===== src/rtl/addsub_arbiter.sv =====
// Round-robin shares one WIDTH-bit add/subtract datapath between two valid/ready requesters.
// Results appear one cycle after acceptance; rsp_ready low holds the result and deasserts both readies.
module addsub_arbiter #(
  parameter int WIDTH = 4
) (
  input  logic             clk,
  input  logic             rst,
  input  logic             req0_valid,
  output logic             req0_ready,
  input  logic [WIDTH-1:0] req0_a,
  input  logic [WIDTH-1:0] req0_b,
  input  logic             req0_mode,
  input  logic             req1_valid,
  output logic             req1_ready,
  input  logic [WIDTH-1:0] req1_a,
  input  logic [WIDTH-1:0] req1_b,
  input  logic             req1_mode,
  output logic             rsp_valid,
  input  logic             rsp_ready,
  output logic             rsp_id,
  output logic [WIDTH-1:0] rsp_sum,
  output logic             rsp_carry
);

  typedef enum logic {EMPTY, FULL} state_t;

  state_t           state, state_next;
  logic             last_grant;
  logic             can_accept;
  logic             grant_vld;
  logic             grant_id;
  logic [WIDTH-1:0] sel_a, sel_b, b_eff;
  logic             sel_mode;
  logic [WIDTH:0]   full_sum;

  // Reset blocks every handshake, so a held result cannot be replaced while rst is high.
  assign can_accept = !rst && ((state == EMPTY) || rsp_ready);

  always_comb begin
    grant_vld = 1'b0;
    grant_id  = 1'b0;
    if (can_accept) begin
      unique case ({req1_valid, req0_valid})
        2'b01: begin grant_vld = 1'b1; grant_id = 1'b0;        end
        2'b10: begin grant_vld = 1'b1; grant_id = 1'b1;        end
        2'b11: begin grant_vld = 1'b1; grant_id = ~last_grant; end
        default: ;
      endcase
    end
  end

  assign req0_ready = grant_vld && !grant_id;
  assign req1_ready = grant_vld &&  grant_id;

  assign sel_a    = grant_id ? req1_a    : req0_a;
  assign sel_b    = grant_id ? req1_b    : req0_b;
  assign sel_mode = grant_id ? req1_mode : req0_mode;

  // Subtract as A + ~B + 1, so carry=1 means no borrow.
  assign b_eff    = sel_b ^ {WIDTH{sel_mode}};
  assign full_sum = {1'b0, sel_a} + {1'b0, b_eff} + {{WIDTH{1'b0}}, sel_mode};

  always_ff @(posedge clk) begin
    if (rst) state <= EMPTY;
    else     state <= state_next;
  end

  always_comb begin
    state_next = state;
    if (grant_vld)
      state_next = FULL;
    else if ((state == FULL) && rsp_ready)
      state_next = EMPTY;
  end

  always_ff @(posedge clk) begin
    if (rst) begin
      rsp_id     <= 1'b0;
      rsp_sum    <= '0;
      rsp_carry  <= 1'b0;
      last_grant <= 1'b1;
    end else if (grant_vld) begin
      rsp_id     <= grant_id;
      rsp_sum    <= full_sum[WIDTH-1:0];
      rsp_carry  <= full_sum[WIDTH];
      last_grant <= grant_id;
    end
  end

  assign rsp_valid = (state == FULL);

endmodule

===== config.mk =====
export PLATFORM = ihp-sg13g2
export DESIGN_NAME = addsub_arbiter
export DESIGN_NICKNAME = d
export VERILOG_FILES = /design/src/rtl/addsub_arbiter.sv
export SDC_FILE = /design/constraint.sdc
export NUM_CORES = 1
export LEC_CHECK = 0
export BUFFER_PORTS_ARGS = -buffer_cell sg13g2_buf_2
export CAP_MARGIN = 30
export CORE_AREA = 25 25 88 91
export DETAILED_ROUTE_END_ITERATION = 6
export DIE_AREA = 0 0 113 116
export HOLD_SLACK_MARGIN = 0.12
export MAX_ROUTING_LAYER = Metal4
export RECOVER_POWER = 100
export SLEW_MARGIN = 40
export SYNTH_ARGS = -nofsm -noshare
export SYNTH_HDL_FRONTEND = slang
export SYNTH_SLANG_ARGS = --single-unit

===== constraint.sdc =====
create_clock -name clk -period 1.7 [get_ports clk]
set_clock_uncertainty 0.05 [all_clocks]
set_input_delay 0.34 -clock clk [delete_from_list [all_inputs] [get_ports clk]]
set_output_delay 0.34 -clock clk [all_outputs]
set_load 0.03 [all_outputs]

==> run_results.csv, run 1 <==
group,metric,value,unit
floorplanning,pin_count,32,
clock_network,clock_sinks,8,
synthesis,postSynthCellCount,94,
routing,vias,747,
layout,antenna_cells,0,
power,cellLeakagePower,152.4,nW
floorplanning,rows,17,
routing,post_drt_wl_per_cell,21.36,microns
critical_path,required,1.31,ns
critical_path,crit_type,"input port to output pin",
routing,via_per_inst,5.493,
layout,layout.nets,161,
routing,wl_metal3,1.481,mm
critical_path,r2r_slack,0.46,ns
placement,port-buffer-count,31,
sta,drv_fanout,0,
routing,drc_errors,0,
routing,wl_metal4,55,microns
worst_hold_path,hold_start,"rsp_sum[1]",
critical_path,path_delay_family,"buffers and inverters",
synthesis,synth_area,0.001294,sq mm
synthesis,ys_ff_latch,8,
sta,max_slew_margin,0.9055,
sta,finalSetupTns,0,ns
grt,grt_usage,0.04503,
layout,fin_util,0.4032,
worst_hold_path,hold_class,"flip-flop to flip-flop",
placement,place.gp.congestion,0.6401,
worst_hold_path,holdPathEnd,"rsp_sum[1]",
power,p_total,0.0005126,W
critical_path,crit_slowest_cell,"buf_1",
synthesis,ys_warn_count,1,
floorplanning,die_w,113,microns
clock_network,cts-root-buf,"buf_2",
placement,dp_hpwl,2.606,mm
routing,drtIter0Drc,71,
critical_path,cp_max_fo,7,
synthesis,avgSynthCellArea,13.76,sq um
worst_hold_path,hold_depth,2,
sta,period_share,0.8815,
clock_network,postCtsSetupRepairBufs,0,
power,cellPowerDensity,317.1,mW/mm^2
synthesis,yosysSeqAreaShare,0.3030,
critical_path,crit_chain,"buf_1 > nand2b_2 > nand4_1 > buf_1 > buf_1 > inv_1 > buf_1",
sta,rsz0062_at_grt,"false",
critical_path,crit_path_max_incr_delay,0.16,ns
critical_path,crit_path_end_kind,"output pin",
grt,grt_max_degree,9,
critical_path,crit_top_cell,"buf_1",
critical_path,r2r-end,"rsp_sum[3]",
clock_network,htreeDepth,1,
routing,drt-pass1-iter-count,4,
routing,wirelength,2.905,mm
synthesis,synth_cell_types,28,
layout,area.growth.synth_to_final,24.96,%
sta,hold_viol_final,0,
status,status,"finished clean",
grt,antenna_found_initial,0,
critical_path,critPathLaunchType,"input port",
sta,setup_viol,0,
sta,worst_slack,0.2014,ns
placement,dpl_worst_slack,0.2171,ns
critical_path,worstPathArrival,1.11,ns
clock_network,cts_buffers,3,
sta,report.final.slew_viol_count,0,
sta,tightest_slew,0.2370,ns
floorplanning,die_h,116,microns
grt,grt.overflow.total,0,
power,ir_drop,2.253,mV
floorplanning,initial_core_util,0.3226,
critical_path,reg2reg_depth,8,
grt,grt_pass1_vias,825,
floorplanning,core,0.004010,sq mm
critical_path,r2r_start,"rsp_valid",
clock_network,ctsResizeCount,0,
routing,antenna_left,0,
clock_network,clock_latency,0.15,ns
clock_network,holdBufCountCts,0,
clock_network,cts_tree,"done",
sta,max_freq,0.6673,GHz
sta,fin_crit,1.499,ns
layout,drive_above_1_share,0.1985,
critical_path,critical_path_buf_inv_count,5,
job,maxCapViolCount,0,
clock_network,clockBufferDepth,2,
floorplanning,die_area,0.01311,sq mm
clock_network,clk_pin_slew_worst_paths,0.04,ns
routing,wl_metal2,1.368,mm
grt,grt_pass1_wl,4.852,mm
floorplanning,n_tap_cell,0,
[layout make-up]
type / count / area (sq um)
sequential: 8 / 391.9
multi-input combinational: 78 / 814.7
fill: 282 / 2393
tie: 8 / 58.06
inverter: 4 / 34.47
clock buffer: 3 / 27.22
timing repair buffer: 35 / 290.3
[worst max path at each step]
| stage | startpoint | end | depth (start not counted) |
|---|---|---|---|
| 6_report | rsp_ready | req1_ready | 7 |
| 5_1_grt | rsp_ready | req1_ready | 7 |
| 4_1_cts | rsp_ready | req1_ready | 7 |
| 3_5_place_dp | rsp_ready | rsp_sum[3] | 9 |
| 3_3_place_gp | rsp_ready | rsp_sum[3] | 9 |
| 2_1_floorplan | rsp_ready | req0_ready | 4 |
[registers in the layout, indices dropped and copies added, names as in the netlist]
register    flops
rsp_id          1
last_grant      1
rsp_carry       1
rsp_sum         4
rsp_valid       1
[synthesized netlist by cell type]
library cell / instances / area share
nand4_1: 1 / 0.0084
nor2b_1: 2 / 0.014
buf_1: 1 / 0.0056
buf_8: 1 / 0.018
nor2_1: 6 / 0.034
mux2_1: 2 / 0.028
a221oi_1: 2 / 0.022
inv_8: 1 / 0.014
nand3b_1: 2 / 0.020
and3_1: 2 / 0.020
xnor2_1: 6 / 0.067
a22oi_1: 1 / 0.0084
inv_1: 3 / 0.013
o21ai_1: 16 / 0.11
nand3_1: 4 / 0.028
tiehi: 1 / 0.0056
xor2_1: 7 / 0.079
nand2_2: 2 / 0.017
nand2_1: 11 / 0.062
buf_4: 1 / 0.011
dfrbpq_1: 8 / 0.30
a21oi_1: 5 / 0.035
nand2b_2: 1 / 0.011
nor3_1: 1 / 0.0070
or2_1: 2 / 0.014
or3_1: 1 / 0.0098
a21o_1: 2 / 0.020
and2_1: 2 / 0.014
[worst min-delay path: cells and delay by family, from the launching register on]
kind	cells	cell delay, ns
simple gates	1	0.04
compound gates	1	0.04
flops	1	0.18
[kinds of logic (layout without fill, tap and decap cells)]
family,after synthesis,count (layout),share of synthesized area
other,1,8,0.005610
multiplexers,2,2,0.02805
AO/OA/AOI/OAI,26,26,0.1977
buffers and inverters,7,42,0.06171
XOR/XNOR,13,13,0.1459
flip-flops,8,8,0.3030
AND/OR/NAND/NOR,37,37,0.2581
[layout by cell type (no fill, tap or decap), drive strengths merged, types with 4 or more instances in the layout]
cell type / count
nand3: 4
dfrbpq: 8
buf: 38
nand2: 13
a21oi: 5
inv: 4
xor2: 7
o21ai: 16
tiehi: 8
nor2: 6
xnor2: 6
[layer usage]
layer / global-route usage / vias to the layer above / part of all wire
Metal5: - / - / 0
Metal4: 0.001055 / 0 / 0.019
Metal3: 0.05823 / 17 / 0.51
Metal1: - / 406 / -
Metal2: 0.07243 / 324 / 0.47
[where the power goes]
group          switching [W]  internal (W)
Combinational      0.0000907     0.0000627
Clock              0.0000371     0.0000348
Sequential        0.00000689      0.000280
[per-stage QoR]
stage	instances	hold WS (ns)	cell area [sq um]
floorplan	101	0.2533	1344
global placement	133	0.2311	1609
detailed placement	133	0.2326	1609
CTS	136	0.2459	1637
global route	136	0.2662	1617
finish	136	0.2395	1617
(Power assumes the default switching activity.)
==> run 2, diff against run 1 <==
Settings changed: MAX_ROUTING_LAYER Metal4 to default.
==> run 2 against run 1 <==
Effect of this change:
- via count up 0.67%
- register-to-register slack about the same
- highest routed layer unchanged
- critical endpoint unchanged
- global-route usage down 1.2 points
- largest power group unchanged
- largest cell class unchanged
==> run_results.csv, run 2 (same netlist as run 1, synthesis figures left out) <==
group,metric,value,unit
status,status,"finished clean",
layout,layout_commonest_cell,"buf_2",
routing,drc_errors,0,
clock_network,holdBufCountCts,0,
power,power_switching,0.0001348,W
sta,finalSetupTns,0,ns
critical_path,crit_path_end_kind,"output pin",
floorplanning,n_tap_cell,0,
floorplanning,die_h,116,microns
layout,multi_input_area,814.7,sq um
routing,via_per_inst,5.529,
clock_network,cts_buffers,3,
floorplanning,die_area,0.01311,sq mm
critical_path,reg2reg_depth,8,
routing,post_drt_wl_per_cell,21.24,microns
placement,dpl_worst_slack,0.2171,ns
clock_network,ctsResizeCount,0,
clock_network,clock_latency,0.15,ns
sta,rsz0062_at_grt,"false",
clock_network,postCtsSetupRepairBufs,0,
routing,drtIter0Drc,66,
power,power_frac_clock,0.141,
layout,drive_above_1_share,0.1985,
grt,grt_max_degree,9,
routing,antenna_left,0,
clock_network,clockBufferDepth,2,
sta,max_slew_margin,0.9057,
power,intPower,0.0003777,W
floorplanning,rows,17,
grt,grt.overflow.total,0,
floorplanning,initial_core_util,0.3226,
grt,antenna_found_initial,0,
grt,grt_pass1_vias,814,
critical_path,cp_max_fo,7,
sta,setup_viol,0,
worst_hold_path,hold_start,"rsp_sum[1]",
critical_path,worstPathArrival,1.11,ns
layout,nFillCells,282,
floorplanning,core,0.004010,sq mm
sta,fin_crit,1.498,ns
routing,wl_metal3,1.481,mm
clock_network,clock_sinks,8,
grt,grt_usage,0.03256,
layout,area.growth.synth_to_final,24.96,%
power,combinationalPowerShare,0.299,
critical_path,critPathLaunchType,"input port",
power,cellPowerDensity,317.1,mW/mm^2
routing,top_layer,"Metal4",
sta,max_freq,0.6674,GHz
sta,drv_fanout,0,
power,ir_drop,2.253,mV
power,seq_power_share,0.560,
layout,antenna_cells,0,
sta,hold_viol_final,0,
layout,largest_reg_flops,4,
placement,port-buffer-count,31,
routing,wl_metal4,88,microns
job,maxCapViolCount,0,
floorplanning,pin_count,32,
clock_network,htreeDepth,1,
sta,tightest_slew,0.2364,ns
power,swShare,0.2629,
power,cellLeakagePower,152.4,nW
routing,drt-pass1-iter-count,4,
sta,period_share,0.8814,
critical_path,required,1.31,ns
clock_network,cts-root-buf,"buf_2",
critical_path,r2r_start,"rsp_valid",
floorplanning,die_w,113,microns
layout,register_area,391.9,sq um
critical_path,crit_type,"input port to output pin",
clock_network,clk_pin_slew_worst_paths,0.04,ns
routing,vias,752,
placement,place.gp.congestion,0.5172,
layout,mostFrequentLayoutCells,"buf_2, o21ai_1, buf_1",
routing,wl_metal2,1.318,mm
sta,worst_slack,0.2016,ns
placement,dp_hpwl,2.606,mm
worst_hold_path,hold_class,"flip-flop to flip-flop",
routing,wirelength,2.888,mm
worst_hold_path,hold_depth,2,
layout,regMostFlops,"rsp_sum",
clock_network,cts_tree,"done",
sta,report.final.slew_viol_count,0,
critical_path,r2r_slack,0.46,ns
grt,grt_pass1_wl,4.838,mm
critical_path,r2r-end,"rsp_sum[3]",
layout,layout.nets,161,
worst_hold_path,holdPathEnd,"rsp_sum[1]",
-- run 2: how the worst max path moves through the flow --
stage                     slack [ns]          to      start  cells after the start
after floorplan                 0.41  req0_ready  rsp_ready                      4
after global placement          0.25  rsp_sum[3]  rsp_ready                      9
after detailed placement        0.22  rsp_sum[3]  rsp_ready                      9
after CTS                       0.24  req1_ready  rsp_ready                      7
after global routing            0.11  req1_ready  rsp_ready                      7
final                           0.20  req1_ready  rsp_ready                      7
-- run 2: per-layer routing --
metal,GRT usage,vias to the layer above
Metal5,0,-
Metal4,0,0
Metal3,0.05823,15
Metal2,0.07314,331
Metal1,-,406
-- run 2: per-stage QoR --
stage / power, W / hold slack (ns) / cells / util / cell area, sq um
floorplan: 0.0003932 / 0.2533 / 101 / - / 1344
global placement: 0.0004477 / 0.2311 / 133 / 0.4014 / 1609
detailed placement: 0.0004506 / 0.2326 / 133 / 0.4014 / 1609
CTS: 0.0005226 / 0.2459 / 136 / 0.4081 / 1637
global route: 0.0005466 / 0.2662 / 136 / 0.4032 / 1617
finish: 0.0005126 / 0.2407 / 136 / 0.4032 / 1617
-- run 2: layout make-up --
cell class,count,share of cell area
clock buffers,3,0.01684
flip-flops and latches,8,0.2424
inverters,4,0.02132
tie cells,8,0.03591
multi-input cells,78,0.5039
repair buffers,35,0.1796
-- run 2: power groups by stage --
| stage | sequential (W) | combinational [W] | clock [W] |
|---|---|---|---|
| 6_report | 0.000287 | 0.000153 | 0.0000725 |
| 3_3_place_gp | 0.000291 | 0.000157 | 0 |
| 5_1_grt | 0.000289 | 0.000173 | 0.0000846 |
| 2_1_floorplan | 0.000310 | 0.0000835 | 0 |
| 3_5_place_dp | 0.000291 | 0.000160 | 0 |
| 4_1_cts | 0.000288 | 0.000160 | 0.0000747 |
-- run 2: critical path, cell delays in order --
cell	delay (ns)
buf_1	0.06
nand2b_2	0.09
nand4_1	0.11
buf_1	0.16
buf_1	0.14
inv_1	0.06
buf_1	0.15
==> run 3, diff against run 2 <==
Settings changed: CTS_BUF_LIST from default to sg13g2_buf_8.
Clock period 1.7 ns to 1.4 ns, I/O delays scaled along.
==> run 3 against run 2 <==
Effect of this change:
- wire length increased by 0.35%
- final area increased by 2.8%
- register-to-register slack got worse by 0.22 ns
- final cell count is the same
- flip-flop and latch count is the same
- die area did not move
- sequential share of layout area down 0.66 points
- critical path type is now input port to flip-flop
==> run_results.csv, run 3 (same netlist as run 1, synthesis figures left out) <==
group,metric,value,unit
routing,drtIter0Drc,45,
floorplanning,n_tap_cell,0,
sta,period_share,0.8932,
floorplanning,die_w,113,microns
clock_network,cts_buffers,3,
clock_network,clock_latency,0.12,ns
grt,grt_usage,0.03178,
placement,place.gp.congestion,0.5194,
critical_path,path_delay_family,"simple AND/OR/NAND/NOR gates",
clock_network,holdBufCountCts,0,
clock_network,cts_tree,"done",
critical_path,critical_path_buf_inv_count,2,
sta,finalSetupTns,0,ns
layout,drive_above_1_share,0.2059,
grt,grt_pass1_vias,767,
layout,layout_commonest_cell,"buf_2",
routing,wl_metal3,1.440,mm
grt,grt.overflow.total,0,
worst_hold_path,hold_class,"flip-flop to flip-flop",
status,status,"finished clean",
sta,rsz0062_at_grt,"false",
power,cellLeakagePower,152.4,nW
grt,grt_max_degree,9,
critical_path,worstPathArrival,1.18,ns
placement,dpl_cell_area,0.001609,sq mm
sta,tightest_slew,0.2742,ns
layout,antenna_cells,0,
layout,mostFrequentLayoutCells,"buf_2, o21ai_1, buf_1",
critical_path,crit_path_end_kind,"flip-flop",
floorplanning,initial_core_util,0.3226,
layout,regMostFlops,"rsp_sum",
floorplanning,die_area,0.01311,sq mm
sta,hold_viol_final,0,
critical_path,crit_type,"input port to flip-flop",
clock_network,cts-root-buf,"buf_8",
clock_network,ctsResizeCount,0,
floorplanning,die_h,116,microns
sta,drv_fanout,0,
routing,wl_metal4,16,microns
routing,vias,709,
worst_hold_path,hold_depth,2,
clock_network,postCtsSetupRepairBufs,0,
routing,wirelength,2.898,mm
clock_network,clk_pin_slew_worst_paths,0.02,ns
sta,max_freq,0.7997,GHz
floorplanning,rows,17,
placement,dp_hpwl,2.595,mm
job,maxCapViolCount,0,
layout,largest_reg_flops,4,
floorplanning,pin_count,32,
clock_network,clock_sinks,8,
sta,fin_crit,1.251,ns
routing,via_per_inst,5.213,
critical_path,reg2reg_depth,7,
routing,wl_metal2,1.440,mm
power,ir_drop,1.460,mV
critical_path,cp_num_cells,8,
placement,port-buffer-count,31,
routing,post_drt_wl_per_cell,21.31,microns
critical_path,cp_max_fo,7,
critical_path,critPathLaunchType,"input port",
routing,drc_errors,0,
sta,report.final.slew_viol_count,0,
critical_path,required,1.33,ns
floorplanning,core,0.004010,sq mm
layout,layout.nets,161,
sta,max_slew_margin,0.8906,
critical_path,crit_slowest_cell,"buf_1",
routing,drt-pass1-iter-count,4,
sta,setup_viol,0,
critical_path,crit_path_max_incr_delay,0.16,ns
clock_network,htreeDepth,1,
grt,grt_pass1_wl,4.600,mm
critical_path,crit_top_cell,"buf_1",
routing,antenna_left,0,
layout,final_area,0.001662,sq mm
layout,area.growth.synth_to_final,28.47,%
clock_network,clockBufferDepth,2,
critical_path,crit_chain,"buf_1 > nand2b_2 > nand4_1 > buf_1 > and3_1 > o21ai_1 > nand2_2 > a221oi_1",
grt,antenna_found_initial,0,
power,cellPowerDensity,452.2,mW/mm^2
==> run 3: path summary, 6_finish.rpt <==
kind	startpoint	endpoint	slack (ns)
worst max-delay path	rsp_ready	rsp_sum[3]	0.15
worst min-delay path	rsp_sum[1]	rsp_sum[1]	0.24
worst max register to register	rsp_valid	rsp_sum[3]	0.24
worst min register to register	rsp_sum[1]	rsp_sum[1]	0.24
==> run 3: worst reg2reg max path, delay by kind of cell, from the launching register on <==
kind,cells,stage delay [ns]
and+or+nand+nor,4,0.37
DFF,1,0.19
AOI/OAI and AO/OA,2,0.26
buffers and inverters,1,0.16
==> run 3: final cells by class <==
cell class	count	area, sq um
fillers	273	2348
multi-input cells	78	814.7
flip-flops and latches	8	391.9
repair buffers	35	292.1
clock buffers	3	70.76
tie cells	8	58.06
inverters	4	34.47
==> run 3: metal layers <==
metal / GRT usage / part of all wire / vias up
Metal3: 0.05711 / 0.50 / 4
Metal1: - / - / 406
Metal2: 0.07103 / 0.50 / 299
Metal5: 0 / 0 / -
Metal4: 0 / 0.0055 / 0
==> run 3: report_power, final <==
part	internal [W]	switching, W
Sequential	0.000342	0.00000853
Combinational	0.0000764	0.000109
Clock	0.000157	0.0000579
==> run 3: stage by stage <==
| stage | setup WS [ns] | hold WS, ns | total power (W) | utilization | std cells |
|---|---|---|---|---|---|
| 2_1_floorplan | 0.1947 | 0.2533 | 0.0004775 | - | 101 |
| 3_3_place_gp | 0.06348 | 0.2255 | 0.0005439 | 0.4014 | 133 |
| 3_5_place_dp | 0.03834 | 0.2362 | 0.0005478 | 0.4014 | 133 |
| 4_1_cts | 0.1503 | 0.2440 | 0.0007666 | 0.4190 | 136 |
| 5_1_grt | 0.03630 | 0.2679 | 0.0007947 | 0.4145 | 136 |
| 6_report | 0.1495 | 0.2381 | 0.0007516 | 0.4145 | 136 |
